===== src/rtl/hw1p2_serial_tx_if.sv =====
`default_nettype none
// +----------------------------------------------------------------------+
// | hw1p2_serial_tx_if                                                   |
// | Word handshake plus serial-stream status bundle for hw1p2_serial_tx. |
// | Revision: 1.0                                                        |
// +----------------------------------------------------------------------+
interface hw1p2_serial_tx_if #(
  parameter int WIDTH = 8
);
  logic [WIDTH-1:0] data;
  logic             valid;
  logic             ready;
  logic             out;
  logic             busy;
  logic             last;

  modport master (
    output data,
    output valid,
    input  ready,
    input  out,
    input  busy,
    input  last
  );

  modport slave (
    input  data,
    input  valid,
    output ready,
    output out,
    output busy,
    output last
  );
endinterface
`default_nettype wire


===== src/rtl/hw1p2_serial_tx.sv =====
`default_nettype none
// +----------------------------------------------------------------------+
// | hw1p2_serial_tx                                                      |
// | MSB-first word serialiser with idle-zero gap; define                 |
// | HW1P2_TX_PARITY_EN to append an even-parity bit after the data.      |
// | Revision: 1.0                                                        |
// +----------------------------------------------------------------------+
module hw1p2_serial_tx #(
  parameter int WIDTH = 8,
  parameter int GAP   = 2
) (
  input  logic             clk,
  input  logic             reset,
  hw1p2_serial_tx_if.slave tx
);

  localparam int CW = $clog2(WIDTH);
  localparam logic [CW-1:0] c_bit_init = CW'(WIDTH - 1);
  localparam logic [CW-1:0] c_bit_one  = CW'(1);
  localparam logic [3:0]    c_gap_init = (GAP > 0) ? 4'(GAP - 1) : 4'd0;

  typedef enum logic [1:0] {
    S_IDLE  = 2'd0,
    S_SHIFT = 2'd1,
    S_GAP   = 2'd2
`ifdef HW1P2_TX_PARITY_EN
    , S_PAR = 2'd3
`endif
  } state_t;

  state_t           r_state;
  state_t           w_state_next;
  // The MSB leaves straight through r_out, so only the remaining bits are held.
  logic [WIDTH-2:0] r_shift;
  logic [WIDTH-2:0] w_shift_next;
  logic [CW-1:0]    r_bit_cnt;
  logic [CW-1:0]    w_bit_cnt_next;
  logic [3:0]       r_gap_cnt;
  logic [3:0]       w_gap_cnt_next;
  logic             r_out;
  logic             w_out_next;
  logic             r_last;
  logic             w_last_next;
  logic             r_busy;
`ifdef HW1P2_TX_PARITY_EN
  logic             r_par;
  logic             w_par_next;
`endif

  always_comb begin
    w_state_next   = r_state;
    w_shift_next   = r_shift;
    w_bit_cnt_next = r_bit_cnt;
    w_gap_cnt_next = r_gap_cnt;
    w_out_next     = 1'b0;
    w_last_next    = 1'b0;
`ifdef HW1P2_TX_PARITY_EN
    w_par_next     = r_par;
`endif
    case (r_state)
      S_IDLE: begin
        if (tx.valid) begin
          w_shift_next   = tx.data[WIDTH-2:0];
          w_out_next     = tx.data[WIDTH-1];
          w_bit_cnt_next = c_bit_init;
          w_state_next   = S_SHIFT;
`ifdef HW1P2_TX_PARITY_EN
          w_par_next     = ^tx.data;
`endif
        end
      end
      S_SHIFT: begin
        if (r_bit_cnt != '0) begin
          w_out_next     = r_shift[WIDTH-2];
          w_shift_next   = r_shift << 1;
          w_bit_cnt_next = r_bit_cnt - 1'b1;
          w_last_next    = (r_bit_cnt == c_bit_one);
        end else begin
`ifdef HW1P2_TX_PARITY_EN
          w_state_next = S_PAR;
          w_out_next   = r_par;
`else
          if (GAP > 0) begin
            w_state_next   = S_GAP;
            w_gap_cnt_next = c_gap_init;
          end else begin
            w_state_next = S_IDLE;
          end
`endif
        end
      end
`ifdef HW1P2_TX_PARITY_EN
      S_PAR: begin
        if (GAP > 0) begin
          w_state_next   = S_GAP;
          w_gap_cnt_next = c_gap_init;
        end else begin
          w_state_next = S_IDLE;
        end
      end
`endif
      S_GAP: begin
        if (r_gap_cnt == 4'd0) begin
          w_state_next = S_IDLE;
        end else begin
          w_gap_cnt_next = r_gap_cnt - 4'd1;
        end
      end
      default: begin
        w_state_next = S_IDLE;
      end
    endcase
  end

  always_ff @(posedge clk or posedge reset) begin
    if (reset) begin
      r_state   <= S_IDLE;
      r_shift   <= '0;
      r_bit_cnt <= '0;
      r_gap_cnt <= 4'd0;
      r_out     <= 1'b0;
      r_last    <= 1'b0;
      r_busy    <= 1'b0;
`ifdef HW1P2_TX_PARITY_EN
      r_par     <= 1'b0;
`endif
    end else begin
      r_state   <= w_state_next;
      r_shift   <= w_shift_next;
      r_bit_cnt <= w_bit_cnt_next;
      r_gap_cnt <= w_gap_cnt_next;
      r_out     <= w_out_next;
      r_last    <= w_last_next;
      r_busy    <= (w_state_next != S_IDLE);
`ifdef HW1P2_TX_PARITY_EN
      r_par     <= w_par_next;
`endif
    end
  end

  assign tx.ready = (r_state == S_IDLE) && !reset;
  assign tx.out   = r_out;
  assign tx.busy  = r_busy;
  assign tx.last  = r_last;

endmodule
`default_nettype wire

===== src/flat_wrapper.sv =====
// flat-port wrapper written by rule: the top's interface ports become plain ports
module hw1p2_serial_tx_flat 
#(
  parameter int WIDTH = 8,
  parameter int GAP   = 2
)
  (clk, reset, tx_data, tx_valid, tx_ready, tx_out, tx_busy, tx_last);
  hw1p2_serial_tx_if #(.WIDTH(WIDTH)) tx_i ();
  input  logic clk;
  input  logic reset;
  input wire logic [$bits(tx_i.data)-1:0] tx_data;
  input wire logic [$bits(tx_i.valid)-1:0] tx_valid;
  output wire logic [$bits(tx_i.ready)-1:0] tx_ready;
  output wire logic [$bits(tx_i.out)-1:0] tx_out;
  output wire logic [$bits(tx_i.busy)-1:0] tx_busy;
  output wire logic [$bits(tx_i.last)-1:0] tx_last;
  assign tx_i.data = tx_data;
  assign tx_i.valid = tx_valid;
  assign tx_ready = tx_i.ready;
  assign tx_out = tx_i.out;
  assign tx_busy = tx_i.busy;
  assign tx_last = tx_i.last;
  hw1p2_serial_tx #(.WIDTH(WIDTH), .GAP(GAP)) u_core (.clk(clk), .reset(reset), .tx(tx_i));
endmodule

===== config.mk =====
export PLATFORM = asap7
export DESIGN_NAME = hw1p2_serial_tx_flat
export DESIGN_NICKNAME = d
export VERILOG_FILES = /design/src/rtl/hw1p2_serial_tx_if.sv /design/src/rtl/hw1p2_serial_tx.sv /design/src/flat_wrapper.sv
export SDC_FILE = /design/constraint.sdc
export NUM_CORES = 1
export LEC_CHECK = 0
export BUFFER_PORTS_ARGS = -buffer_cell BUFx2_ASAP7_75t_R
export CORE_MARGIN = 1
export CORE_UTILIZATION = 40
export CORNER = TC
export DETAILED_ROUTE_END_ITERATION = 8
export GPL_ROUTABILITY_DRIVEN = 0
export PLACE_DENSITY = 0.68
export SLEW_MARGIN = 10
export SYNTH_ARGS = -nofsm -noshare
export SYNTH_HDL_FRONTEND = slang
export SYNTH_SLANG_ARGS = --single-unit

===== constraint.sdc =====
# times in ps, capacitances in fF
create_clock -name clk -period 298 [get_ports clk]
set_input_delay 0 -clock clk [delete_from_list [all_inputs] [get_ports clk]]
set_output_delay 0 -clock clk [all_outputs]
set_load 1 [all_outputs]

* Word level (Yosys, flattened, before mapping)
Cells that the tools add are included.
** Cells by class
- Mux-type cells :: 18
- Reduce and logical (&&, ||, !) cells :: 10
- Equality and inequality tests :: 7
- Add/subtract/negate cells :: 2
** Operator list (number)
- 7-bit 2-to-1 mux :: 2
- 7-bit one-hot mux with 2 select lines :: 1
- 4-bit 2-to-1 mux :: 2
- 4-bit one-hot mux with 2 select lines :: 1
- 2-bit 2-to-1 mux :: 3
- 3-bit 2-to-1 mux :: 2
- 2-bit inequality test, second input constant :: 3
- 2-bit one-hot mux with 3 select lines :: 1
- 3-bit one-hot mux with 2 select lines :: 1
- 3-bit AND reduction :: 2
- 2-bit nonzero test :: 3
- 4-bit logical NOT :: 1
- 1-bit 2-to-1 mux :: 4
- 4-bit by 1-bit subtractor with 4-bit output, second input constant :: 1
- 3-bit by 1-bit == test with 1-bit output, second input constant :: 1
- 3-bit nonzero test :: 1
- 3-bit by 1-bit subtractor with 3-bit output, second input constant :: 1
- 2-bit by 1-bit == test with 1-bit output, second input constant :: 1
- 2-bit == test, second input constant :: 1
- 2-bit logical NOT :: 1
- 2-bit by 1-bit inequality test with 1-bit output, second input constant :: 1
- 1-bit one-hot mux with 2 select lines :: 1
- 1-bit logical AND :: 1
- 1-bit logical NOT :: 1
** Storage, ports and cells
- Register bits :: 19
- Logic and storage cells :: 44
- Input bits :: 11
- Output and inout bits :: 4

* Logic depth before layout (Yosys ltp)
Gate-level depths: netlist of the first run.
- Word-level depth :: 4
- Depth in mapped cells :: 6
- Mapped depth without buffers :: 5

* Worst setup path after synthesis of the first run
No wires, ideal clock.
- Kind :: flip-flop to flip-flop
- From :: register u_core.r_state[0]
- To :: register u_core.r_gap_cnt[0]
- Path slack :: 62.9 ps
- Required time :: 279.2 ps
- Arrival :: 216.3 ps
- Setup time :: 18.8 ps
- Clock period less this slack :: 235.1 ps
- Path buffers :: 2
- Stages on the path, launching flop included :: 7
- Path through :: DFFASRHQNx1 > INVx3 > BUFx6f > AND5x2 > AO21x2 > BUFx6f > OA21x2
** Between the ends
- Longest elaborated chain between the ends :: 3
- Elaborated cells between the ends (all ways) :: 7
- Classes of those cells :: eq/ne (4); mux (1); reduce/logical (2)
** Ends and longest elaborated chain
- start: declaration :: RTL line hw1p2_serial_tx.sv:31 : state_t r_state;
- start signal: assignment :: RTL line hw1p2_serial_tx.sv:128 : r_state <= w_state_next;
- 2-bit == test / 2-bit by 1-bit == test with 1-bit output (equally long branches) :: RTL line hw1p2_serial_tx.sv:60 : case (r_state)
- 2-bit inequality test (no line) / 2-bit nonzero test (equally long branches)
- 3-bit AND reduction (no line)
- end signal: assignment :: RTL line hw1p2_serial_tx.sv:131 : r_gap_cnt <= w_gap_cnt_next;
- end: declaration :: RTL line hw1p2_serial_tx.sv:38 : logic [3:0] r_gap_cnt;
Parallel ways exist; a longest one is shown, timed or not.
A chain may end at the register's enable or synchronous reset.

* Final worst setup path of the first run
- From :: register u_core.r_state[0]
- To :: register u_core.r_shift[0]
** Between the ends
- Longest elaborated chain between the ends :: 3
- Elaborated cells between the ends (all ways) :: 7
- Classes of those cells :: eq/ne (3); mux (1); reduce/logical (3)
** Ends and longest elaborated chain
- 2-bit by 1-bit == test with 1-bit output / 2-bit logical NOT (equally long branches) :: RTL line hw1p2_serial_tx.sv:60
- 2-bit by 1-bit inequality test with 1-bit output (no line) (tied with other cells)
- 3-bit AND reduction (no line)
- end signal: assignment :: RTL line hw1p2_serial_tx.sv:129 : r_shift <= w_shift_next;
- end: declaration :: RTL line hw1p2_serial_tx.sv:34 : logic [WIDTH-2:0] r_shift;
Parallel ways exist; a longest one is shown, timed or not.

==> out/results.ini, run 1 <==
[status]
status=completed

[global_route]
grtUsageTotal_pct=4.95
first_global_vias=989
grt_pass1_wl_um=417
grt-ovfl-total=0
grt_max_degree=21

[sta]
setup_ws_ps=43.0
final_hold_viol_count=0
slew_viol_final=0
fmax_mhz=3920
min_period_over_period_pct=85.6
rsz0062_at_grt=no
slew_headroom_pct=67.6
tightest_slew_ps=104
fin_setup_tns_ps=0
post-route-min-period_ps=255
setup_violations=0
skew_ps=3.40

[drt]
drt-m2-wl_um=101
drc_errors=0
m3WireLength_um=123
drtIter0Drc=20
vias_per_cell=5.42
top_layer=M5
wl_m4_um=15
first_pass_iters=2
ant_nets=0
wl_per_cell_um=1.30
vias=1063
drt-total-wl_um=254

[floorplan]
die-area_um2=64.5
initial_core_util_pct=40.9
coreArea_um2=35.6
die_h_um=8.03
row_count=22
ios=15
die_w_um=8.03

[power_and_ir_drop]
ir_worst_vdd_v=0.00501
powerDensity_nw_per_um2=19000
total_power_uw=357
power_leakage_nw=12.1

[synth]
synth_comb_area_leader=compound AO/OA/AOI/OAI gates
async_flop_share_pct=100
synth_compound_area_share_pct=23.4
syn_area_um2=14.6
postSynthAreaPerCell_um2=0.141
synthFlopType=DFFASRHQNx1
yosys.cell_types.count=26
yosysSeqAreaShare_pct=49.4
synthCells=103
synthAdderAreaFrac_pct=0
synth-simple-area-share_pct=17.1
ys_ff_latch=19
yosys_warnings=1
synth_xor_xnor_area_share_pct=0

[placed_design]
place_ws_ps=60.5
dp_hpwl_um=190
io_buffer_count=14
place_inst=177

[layout]
drive_gt1_share_pct=34.2
instances_no_fill=196
syn_to_final_growth_pct=28.8
fin_nets=164
layout_common_cells=33 x BUFx2, 21 x INVx1, 19 x DFFASRHQNx1, 19 x TIEHIx1, 13 x AO21x1
diodes=0
layout_commonest_cell=BUFx2

[critical_path]
required_ps=328
startpoint_type=flip-flop
critical_path_class=reg2reg
rr_endpoint=u_core.r_shift[0]$_DFFE_PP0P_
slowest_stage=DFFASRHQNx1
critical_path.max_stage_delay_ps=89
r2r_cells=5
crit_fanout=11
critPathArrivalTime_ps=285
crit_path_end_kind=flip-flop
r2r_slack_ps=43
crit_chain=INVx3, OR2x2, NAND2x2, AO22x1, BUFx2
reg2reg_from=u_core.r_state[0]$_DFF_PP0_

[cts]
cts_tree=done
clock_sinks=19
clkSlewWorstSetupHoldPaths_ps=31
ctsResizeCount=0
htreeDepth=1
cts-root-buf=BUFx2
cts_setup_buffers=0
cts_made_buffers=3
cts_buffer_depth=2
insertion_delay_ps=45
hold_buffers=15

[hold_path]
min_to=u_core.r_shift[4]$_DFFE_PP0P_
hold_class=in2reg
hold_start=tx_data[4]
hold_path_depth=5

[run]
drv_cap=0

-- critical path, delay by kind of cell, from the launching register on --
family | cells | cell delay (ps)
compound gates | 1 | 32
simple gates | 2 | 71
flops | 1 | 89
buf+inv | 2 | 46
-- Yosys cell counts (all sizes together) (2+ instances only) --
| library cell | n | area [um^2] |
|---|---|---|
| OA21 | 8 | 0.816 |
| NAND2 | 2 | 0.233 |
| AOI21 | 2 | 0.233 |
| OA211 | 2 | 0.233 |
| AND4 | 3 | 0.306 |
| BUF | 3 | 0.365 |
| OR3 | 3 | 0.262 |
| AND3 | 10 | 0.875 |
| OAI21 | 4 | 0.467 |
| OR2 | 2 | 0.175 |
| DFFASRHQN | 19 | 7.20 |
| INV | 23 | 1.05 |
| AO21 | 14 | 1.24 |
-- flip-flops by register name (all words and copies together) (netlist names) --
register / count
u_core.r_shift: 7
u_core.r_gap_cnt: 4
u_core.r_bit_cnt: 3
u_core.r_state: 2
u_core.tx.busy: 1
u_core.tx.last: 1
u_core.tx.out: 1
-- through the flow --
stage                     area [um^2]  utilization, %  hold WS [ps]
after global placement           17.4            48.8          24.4
after detailed placement         17.4            48.8          23.8
after global routing             18.8            52.7          2.77
after CTS                        18.8            52.7          1.97
final                            18.8            52.7          2.88
after floorplan                  15.4               -          6.62
-- kinds of logic (layout without fill, tap and decap cells) --
family / after synthesis / count (layout)
simple gates: 24 / 24
other cells: 1 / 19
buf+inv: 26 / 57
flops: 19 / 19
compound gates: 33 / 33
-- how the worst max path moves through the flow --
| stage | startpoint | end | slack [ps] |
|---|---|---|---|
| 3_5_place_dp | u_core.r_state[1]$_DFF_PP0_ | u_core.r_bit_cnt[1]$_DFFE_PP0P_ | 60 |
| 3_3_place_gp | u_core.r_state[1]$_DFF_PP0_ | u_core.r_bit_cnt[1]$_DFFE_PP0P_ | 64 |
| 4_1_cts | u_core.r_state[0]$_DFF_PP0_ | u_core.r_shift[0]$_DFFE_PP0P_ | 44 |
| 5_1_grt | u_core.r_state[0]$_DFF_PP0_ | u_core.r_shift[0]$_DFFE_PP0P_ | 34 |
| 2_1_floorplan | u_core.r_state[0]$_DFF_PP0_ | u_core.r_gap_cnt[0]$_DFFE_PP0P_ | 63 |
| 6_report | u_core.r_state[0]$_DFF_PP0_ | u_core.r_shift[0]$_DFFE_PP0P_ | 43 |
-- report_power, final --
part | switching, mW | internal (mW) | total, mW
sequential | 0.0286 | 0.113 | 0.142
combinational | 0.0855 | 0.0937 | 0.179
clock | 0.0223 | 0.0137 | 0.0360
-- metal layers --
layer | track usage (%) | vias up
M7 | 0 | -
M6 | 0 | 0
M5 | 2.97 | 0
M4 | 0.755 | 12
M3 | 9.73 | 49
M2 | 10.9 | 578
M1 | - | 424
-- layout make-up --
type / instances / area, um^2
Clock buffer: 4 / 0.292
Fill cell: 198 / 16.8
Inverter: 23 / 1.05
Multi-Input combinational cell: 57 / 5.90
Sequential cell: 19 / 7.20
Tap cell: 44 / 1.28
Tie cell: 19 / 0.831
Timing Repair Buffer: 30 / 2.20
Note: power is estimated with default switching activity, not from simulation.
==> inputs of run 2 (changes only) <==
--- a/config.mk
+++ b/config.mk
@@ -16,3 +16,4 @@
 export SYNTH_ARGS = -nofsm -noshare
 export SYNTH_HDL_FRONTEND = slang
 export SYNTH_SLANG_ARGS = --single-unit
+export TNS_END_PERCENT = 5
==> constraint.sdc (replaced) <==
# times in ps, capacitances in fF
create_clock -name clk -period 298 [get_ports clk]
set_input_delay 59.6 -clock clk [delete_from_list [all_inputs] [get_ports clk]]
set_output_delay 59.6 -clock clk [all_outputs]
set_load 1 [all_outputs]
==> out/results.ini, run 2 (synthesized netlist as in run 1, its figures left out) <==
[layout]
fin_nets=149  ; was 164
syn_to_final_growth_pct=21.3  ; was 28.8%
layout_commonest_cell=INVx1  ; was BUFx2
layout_common_cells=21 x INVx1, 19 x DFFASRHQNx1, 19 x TIEHIx1  ; was 33 x BUFx2, 21 x INVx1, 19 x DFFASRHQNx1, 19 x TIEHIx1, 13 x AO21x1
drive_gt1_share_pct=27.0  ; was 34.2%
fin_area_um2=17.7  ; was 18.8 um^2
diodes=0  ; unchanged
regMostFlops=u_core.r_shift  ; unchanged
final_core_util_pct=49.6  ; was 52.7%
largest_reg_flops=7  ; unchanged
largestRegisters=u_core.r_shift x7, u_core.r_gap_cnt x4, u_core.r_bit_cnt x3  ; unchanged

[power_and_ir_drop]
total_power_uw=350  ; was 357 uW
pwr-share-seq_pct=40.7  ; was 39.8%
clkPwrFrac_pct=10.3  ; was 10.1%
power_leakage_nw=11.0  ; was 12.1 nW
ir_worst_vdd_v=0.00510  ; was 0.00501 V
combPwrFrac_pct=48.9  ; was 50.2%
internal_power_uw=216  ; was 221 uW
power.switching_uw=134  ; was 136 uW
powerDensity_nw_per_um2=19800  ; was 19000 nW/um^2
switching_share_pct=38.3  ; was 38.2%

[sta]
min_period_over_period_pct=91.5  ; was 85.6%
post-route-min-period_ps=273  ; was 255 ps
fin_setup_tns_ps=0  ; unchanged
tightest_slew_ps=106  ; was 104 ps
fmax_mhz=3670  ; was 3920 MHz
rsz0062_at_grt=no  ; unchanged
skew_ps=3.49  ; was 3.40 ps
slew_headroom_pct=66.9  ; was 67.6%
setup_ws_ps=25.3  ; was 43.0 ps
final_hold_viol_count=0  ; unchanged
slew_viol_final=0  ; unchanged
setup_violations=0  ; unchanged

[drt]
drtIter0Drc=46  ; was 20
first_pass_iters=2  ; unchanged
vias_per_cell=5.54  ; was 5.42
wl_per_cell_um=1.34  ; was 1.30 um
drt-total-wl_um=243  ; was 254 um
vias=1003  ; was 1063
drc_errors=0  ; unchanged
ant_nets=0  ; unchanged

[cts]
cts-root-buf=BUFx2  ; unchanged
cts_buffer_depth=2  ; unchanged
cts_tree=done  ; unchanged
ctsResizeCount=0  ; unchanged
htreeDepth=1  ; unchanged
hold_buffers=0  ; was 15
clkSlewWorstSetupHoldPaths_ps=31  ; about the same
cts_made_buffers=3  ; unchanged
cts_setup_buffers=0  ; unchanged
insertion_delay_ps=45  ; about the same
clock_sinks=19  ; unchanged

[floorplan]
die-area_um2=64.5  ; unchanged
row_count=22  ; unchanged
ios=15  ; unchanged
die_h_um=8.03  ; unchanged
initial_core_util_pct=40.9  ; unchanged
coreArea_um2=35.6  ; unchanged
die_w_um=8.03  ; unchanged

[critical_path]
critPathArrivalTime_ps=213  ; was 285 ps
critical_path.max_stage_delay_ps=106  ; was 89 ps
crit_fanout=14  ; was 11
required_ps=238  ; was 328 ps
critical_path_class=reg2out  ; was reg2reg
slowest_stage=DFFASRHQNx1  ; unchanged
crit_path_end_kind=primary output  ; was flip-flop
crit_chain=AND3x1, BUFx2  ; was INVx3, OR2x2, NAND2x2, AO22x1, BUFx2
startpoint_type=flip-flop  ; unchanged

[global_route]
grt-ovfl-total=0  ; unchanged
grt_pass1_wl_um=413  ; was 417 um
first_global_vias=968  ; was 989
grtUsageTotal_pct=4.90  ; was 4.95%
grt_max_degree=20  ; was 21

[placed_design]
dp_hpwl_um=189  ; was 190 um
place_ws_ps=61.2  ; was 60.5 ps
place_area_um2=17.4  ; unchanged
io_buffer_count=14  ; unchanged

[hold_path]
hold_class=in2reg  ; unchanged

[run]
drv_cap=0  ; unchanged

[status]
status=completed  ; unchanged

==> run 2: final timing paths <==
kind	start	endpoint	slack, ps	depth (start not counted)
setup / recovery	u_core.r_state[1]$_DFF_PP0_	tx_ready	25	2
hold / removal	tx_data[7]	u_core.tx.out$_DFF_PP0_	29	2
hold reg to reg	u_core.r_gap_cnt[2]$_DFFE_PP0P_	u_core.r_gap_cnt[2]$_DFFE_PP0P_	62	1
setup reg to reg	u_core.r_state[1]$_DFF_PP0_	u_core.r_bit_cnt[1]$_DFFE_PP0P_	53	3
min in group asynchronous	reset	u_core.r_gap_cnt[3]$_DFFE_PP0P_	40	3
max in group asynchronous	reset	u_core.r_shift[4]$_DFFE_PP0P_	237	3
==> run 2: worst max-delay path: cells and delay by family, from the launching register on <==
family | cells | cell delay [ps]
and+or+nand+nor | 1 | 41
buffers and inverters | 1 | 20
DFF | 1 | 106
==> run 2: stage by stage <==
stage / std cells / hold slack [ps]
2_1_floorplan: 121 / 59.8
3_3_place_gp: 177 / 62.5
3_5_place_dp: 177 / 64.1
4_1_cts: 181 / 27.5
5_1_grt: 181 / 24.4
6_report: 181 / 28.8
==> run 2: layout make-up <==
type,count,area (um^2)
clock buffers,4,0.292
fillers,193,17.9
inverters,23,1.05
multi-input cells,57,5.90
flip-flops and latches,19,7.20
well taps,44,1.28
tie cells,19,0.831
repair buffers,15,1.11
==> run 2: power groups by stage <==
stage / combinational, mW / clock (mW) / sequential [mW]
finish: 0.171 / 0.0361 / 0.142
global route: 0.180 / 0.0393 / 0.145
CTS: 0.172 / 0.0373 / 0.143
detailed placement: 0.171 / 0 / 0.145
global placement: 0.170 / 0 / 0.144
floorplan: 0.161 / 0 / 0.139
==> run 2: routing by layer <==
| layer | routed length, um | track usage (%) | part of all wire (%) |
|---|---|---|---|
| M2 | 96 | 11.2 | 40 |
| M6 | 0 | 0 | 0 |
| M5 | 14 | 2.84 | 5.8 |
| M4 | 16 | 1.13 | 6.6 |
| M3 | 114 | 9.04 | 47 |
| M7 | 0 | 0 | 0 |
==> inputs of run 3 (changes only) <==
--- a/config.mk
+++ b/config.mk
@@ -6,12 +6,13 @@
 export NUM_CORES = 1
 export LEC_CHECK = 0
 export BUFFER_PORTS_ARGS = -buffer_cell BUFx2_ASAP7_75t_R
+export CAP_MARGIN = 20
 export CORE_MARGIN = 1
-export CORE_UTILIZATION = 40
+export CORE_UTILIZATION = 50
 export CORNER = TC
 export DETAILED_ROUTE_END_ITERATION = 8
 export GPL_ROUTABILITY_DRIVEN = 0
-export PLACE_DENSITY = 0.68
+export PLACE_DENSITY = 0.79
 export SLEW_MARGIN = 10
 export SYNTH_ARGS = -nofsm -noshare
 export SYNTH_HDL_FRONTEND = slang
==> out/results.ini, run 3 (synthesized netlist as in run 1, its figures left out) <==
[status]
status=completed  ; unchanged

[cts]
cts_tree=done  ; unchanged
clock_sinks=19  ; unchanged
cts_setup_buffers=0  ; unchanged
insertion_delay_ps=46  ; was 45 ps
hold_buffers=0  ; unchanged
clkSlewWorstSetupHoldPaths_ps=32  ; was 31 ps
cts-root-buf=BUFx2  ; unchanged
cts_buffer_depth=2  ; unchanged
htreeDepth=1  ; unchanged
cts_made_buffers=3  ; unchanged
ctsResizeCount=0  ; unchanged

[drt]
ant_nets=0  ; unchanged
m3WireLength_um=121  ; was 114 um
vias_per_cell=5.79  ; was 5.54
drtIter0Drc=53  ; was 46
first_pass_iters=3  ; was 2
drt-m2-wl_um=91  ; was 96 um
wl_m4_um=24  ; was 16 um
wl_per_cell_um=1.43  ; was 1.34 um
drc_errors=0  ; unchanged
drt-total-wl_um=251  ; was 243 um
vias=1013  ; was 1003

[layout]
layout_commonest_cell=INVx1  ; unchanged
fin_nets=149  ; unchanged
drive_gt1_share_pct=27.0  ; unchanged
largestRegisters=u_core.r_shift x7, u_core.r_gap_cnt x4, u_core.r_bit_cnt x3  ; unchanged
fillCellCount=156  ; was 193
regMostFlops=u_core.r_shift  ; unchanged
largest_reg_flops=7  ; unchanged
diodes=0  ; unchanged
syn_to_final_growth_pct=20.1  ; was 21.3%
layout_common_cells=21 x INVx1, 19 x DFFASRHQNx1, 19 x TIEHIx1  ; unchanged

[placed_design]
io_buffer_count=14  ; unchanged
dp_hpwl_um=192  ; was 189 um
place_ws_ps=59.8  ; was 61.2 ps

[global_route]
grt-ovfl-total=0  ; unchanged
top_usage_layer=M2  ; unchanged
grtUsagem4_pct=1.76  ; was 1.13%
grt_pass1_wl_um=426  ; was 413 um
m2_usage_pct=14.8  ; was 11.2%
grtUsageTotal_pct=6.45  ; was 4.90%
grt_max_degree=20  ; unchanged
first_global_vias=956  ; was 968
grtUsagem3_pct=12.2  ; was 9.04%

[hold_path]
hold_class=in2reg  ; unchanged
hold_start=tx_data[0]  ; was tx_data[7]

[critical_path]
critical_path_class=reg2out  ; unchanged
required_ps=238  ; about the same
crit_path_end_kind=primary output  ; unchanged
startpoint_type=flip-flop  ; unchanged
critPathArrivalTime_ps=214  ; was 213 ps
startpoint=u_core.r_state[1]$_DFF_PP0_  ; unchanged
crit_fanout=14  ; unchanged
reg2reg_from=u_core.r_state[1]$_DFF_PP0_  ; unchanged

[sta]
final_hold_viol_count=0  ; unchanged
fin_setup_tns_ps=0  ; unchanged
rsz0062_at_grt=no  ; unchanged
skew_ps=4.16  ; was 3.49 ps
slew_headroom_pct=66.2  ; was 66.9%
setup_violations=0  ; unchanged
min_period_over_period_pct=91.9  ; was 91.5%
tightest_slew_ps=108  ; was 106 ps
post-route-min-period_ps=274  ; was 273 ps
setup_ws_ps=24.2  ; was 25.3 ps
slew_viol_final=0  ; unchanged
fmax_mhz=3650  ; was 3670 MHz

[floorplan]
ios=15  ; unchanged
die-area_um2=54.7  ; was 64.5 um^2
die_h_um=7.40  ; was 8.03 um
initial_core_util_pct=53.1  ; was 40.9%
die_w_um=7.40  ; was 8.03 um
row_count=19  ; was 22
coreArea_um2=27.4  ; was 35.6 um^2

[power_and_ir_drop]
ir_worst_vdd_v=0.00950  ; was 0.00510 V
powerDensity_nw_per_um2=20100  ; was 19800 nW/um^2
power_leakage_nw=11.0  ; unchanged

[run]
drv_cap=0  ; unchanged

## run 3: cell counts in the layout (fill, tap and decap cells not counted)
Identical to the previous run, type by type.
## run 3: metal layers
layer | vias to the layer above | part of all wire [%]
M1 | 394 | -
M2 | 543 | 36
M3 | 65 | 48
M4 | 11 | 9.6
M5 | 0 | 5.2
M6 | 0 | 0
M7 | - | 0
## run 3: final timing paths
kind | endpoint | depth (start not counted) | slack [ps]
min in group asynchronous | u_core.r_shift[5]$_DFFE_PP0P_ | 3 | 40
min | u_core.r_shift[0]$_DFFE_PP0P_ | 2 | 29
max reg2reg | u_core.r_bit_cnt[1]$_DFFE_PP0P_ | 3 | 53
min reg2reg | u_core.r_gap_cnt[2]$_DFFE_PP0P_ | 1 | 62
max in group asynchronous | u_core.r_bit_cnt[0]$_DFFE_PP0P_ | 3 | 236
max | tx_ready | 2 | 24
## run 3: layout make-up
type                    count  area (um^2)  share of cell area, %
clock buffers               4        0.292                   1.67
inverters                  23         1.05                   6.00
repair buffers             15         1.11                   6.33
multi-input cells          57         5.90                   33.8
tie cells                  19        0.831                   4.75
flip-flops and latches     19         7.20                   41.2
well taps                  38         1.11                   6.33
## run 3: power by group
part	internal, mW	total [mW]	switching, mW
logic	0.0887	0.173	0.0842
registers	0.113	0.142	0.0290
clock network	0.0137	0.0360	0.0223
total	0.216	0.351	0.135
## run 3: critical path: stages (launching register included)
cell         delay [ps]
DFFASRHQNx1         106
AND3x1               42
BUFx2                20
## run 3: metrics by stage
step | hold slack (ps) | cells | total power [mW] | utilization [%] | cell area (um^2)
after detailed placement | 63.6 | 171 | 0.317 | 62.7 | 17.2
after global routing | 26.2 | 175 | 0.366 | 63.8 | 17.5
after CTS | 27.5 | 175 | 0.352 | 63.8 | 17.5
after floorplan | 59.8 | 121 | 0.299 | - | 15.4
after global placement | 62.2 | 171 | 0.314 | 62.7 | 17.2
final | 28.5 | 175 | 0.351 | 63.8 | 17.5
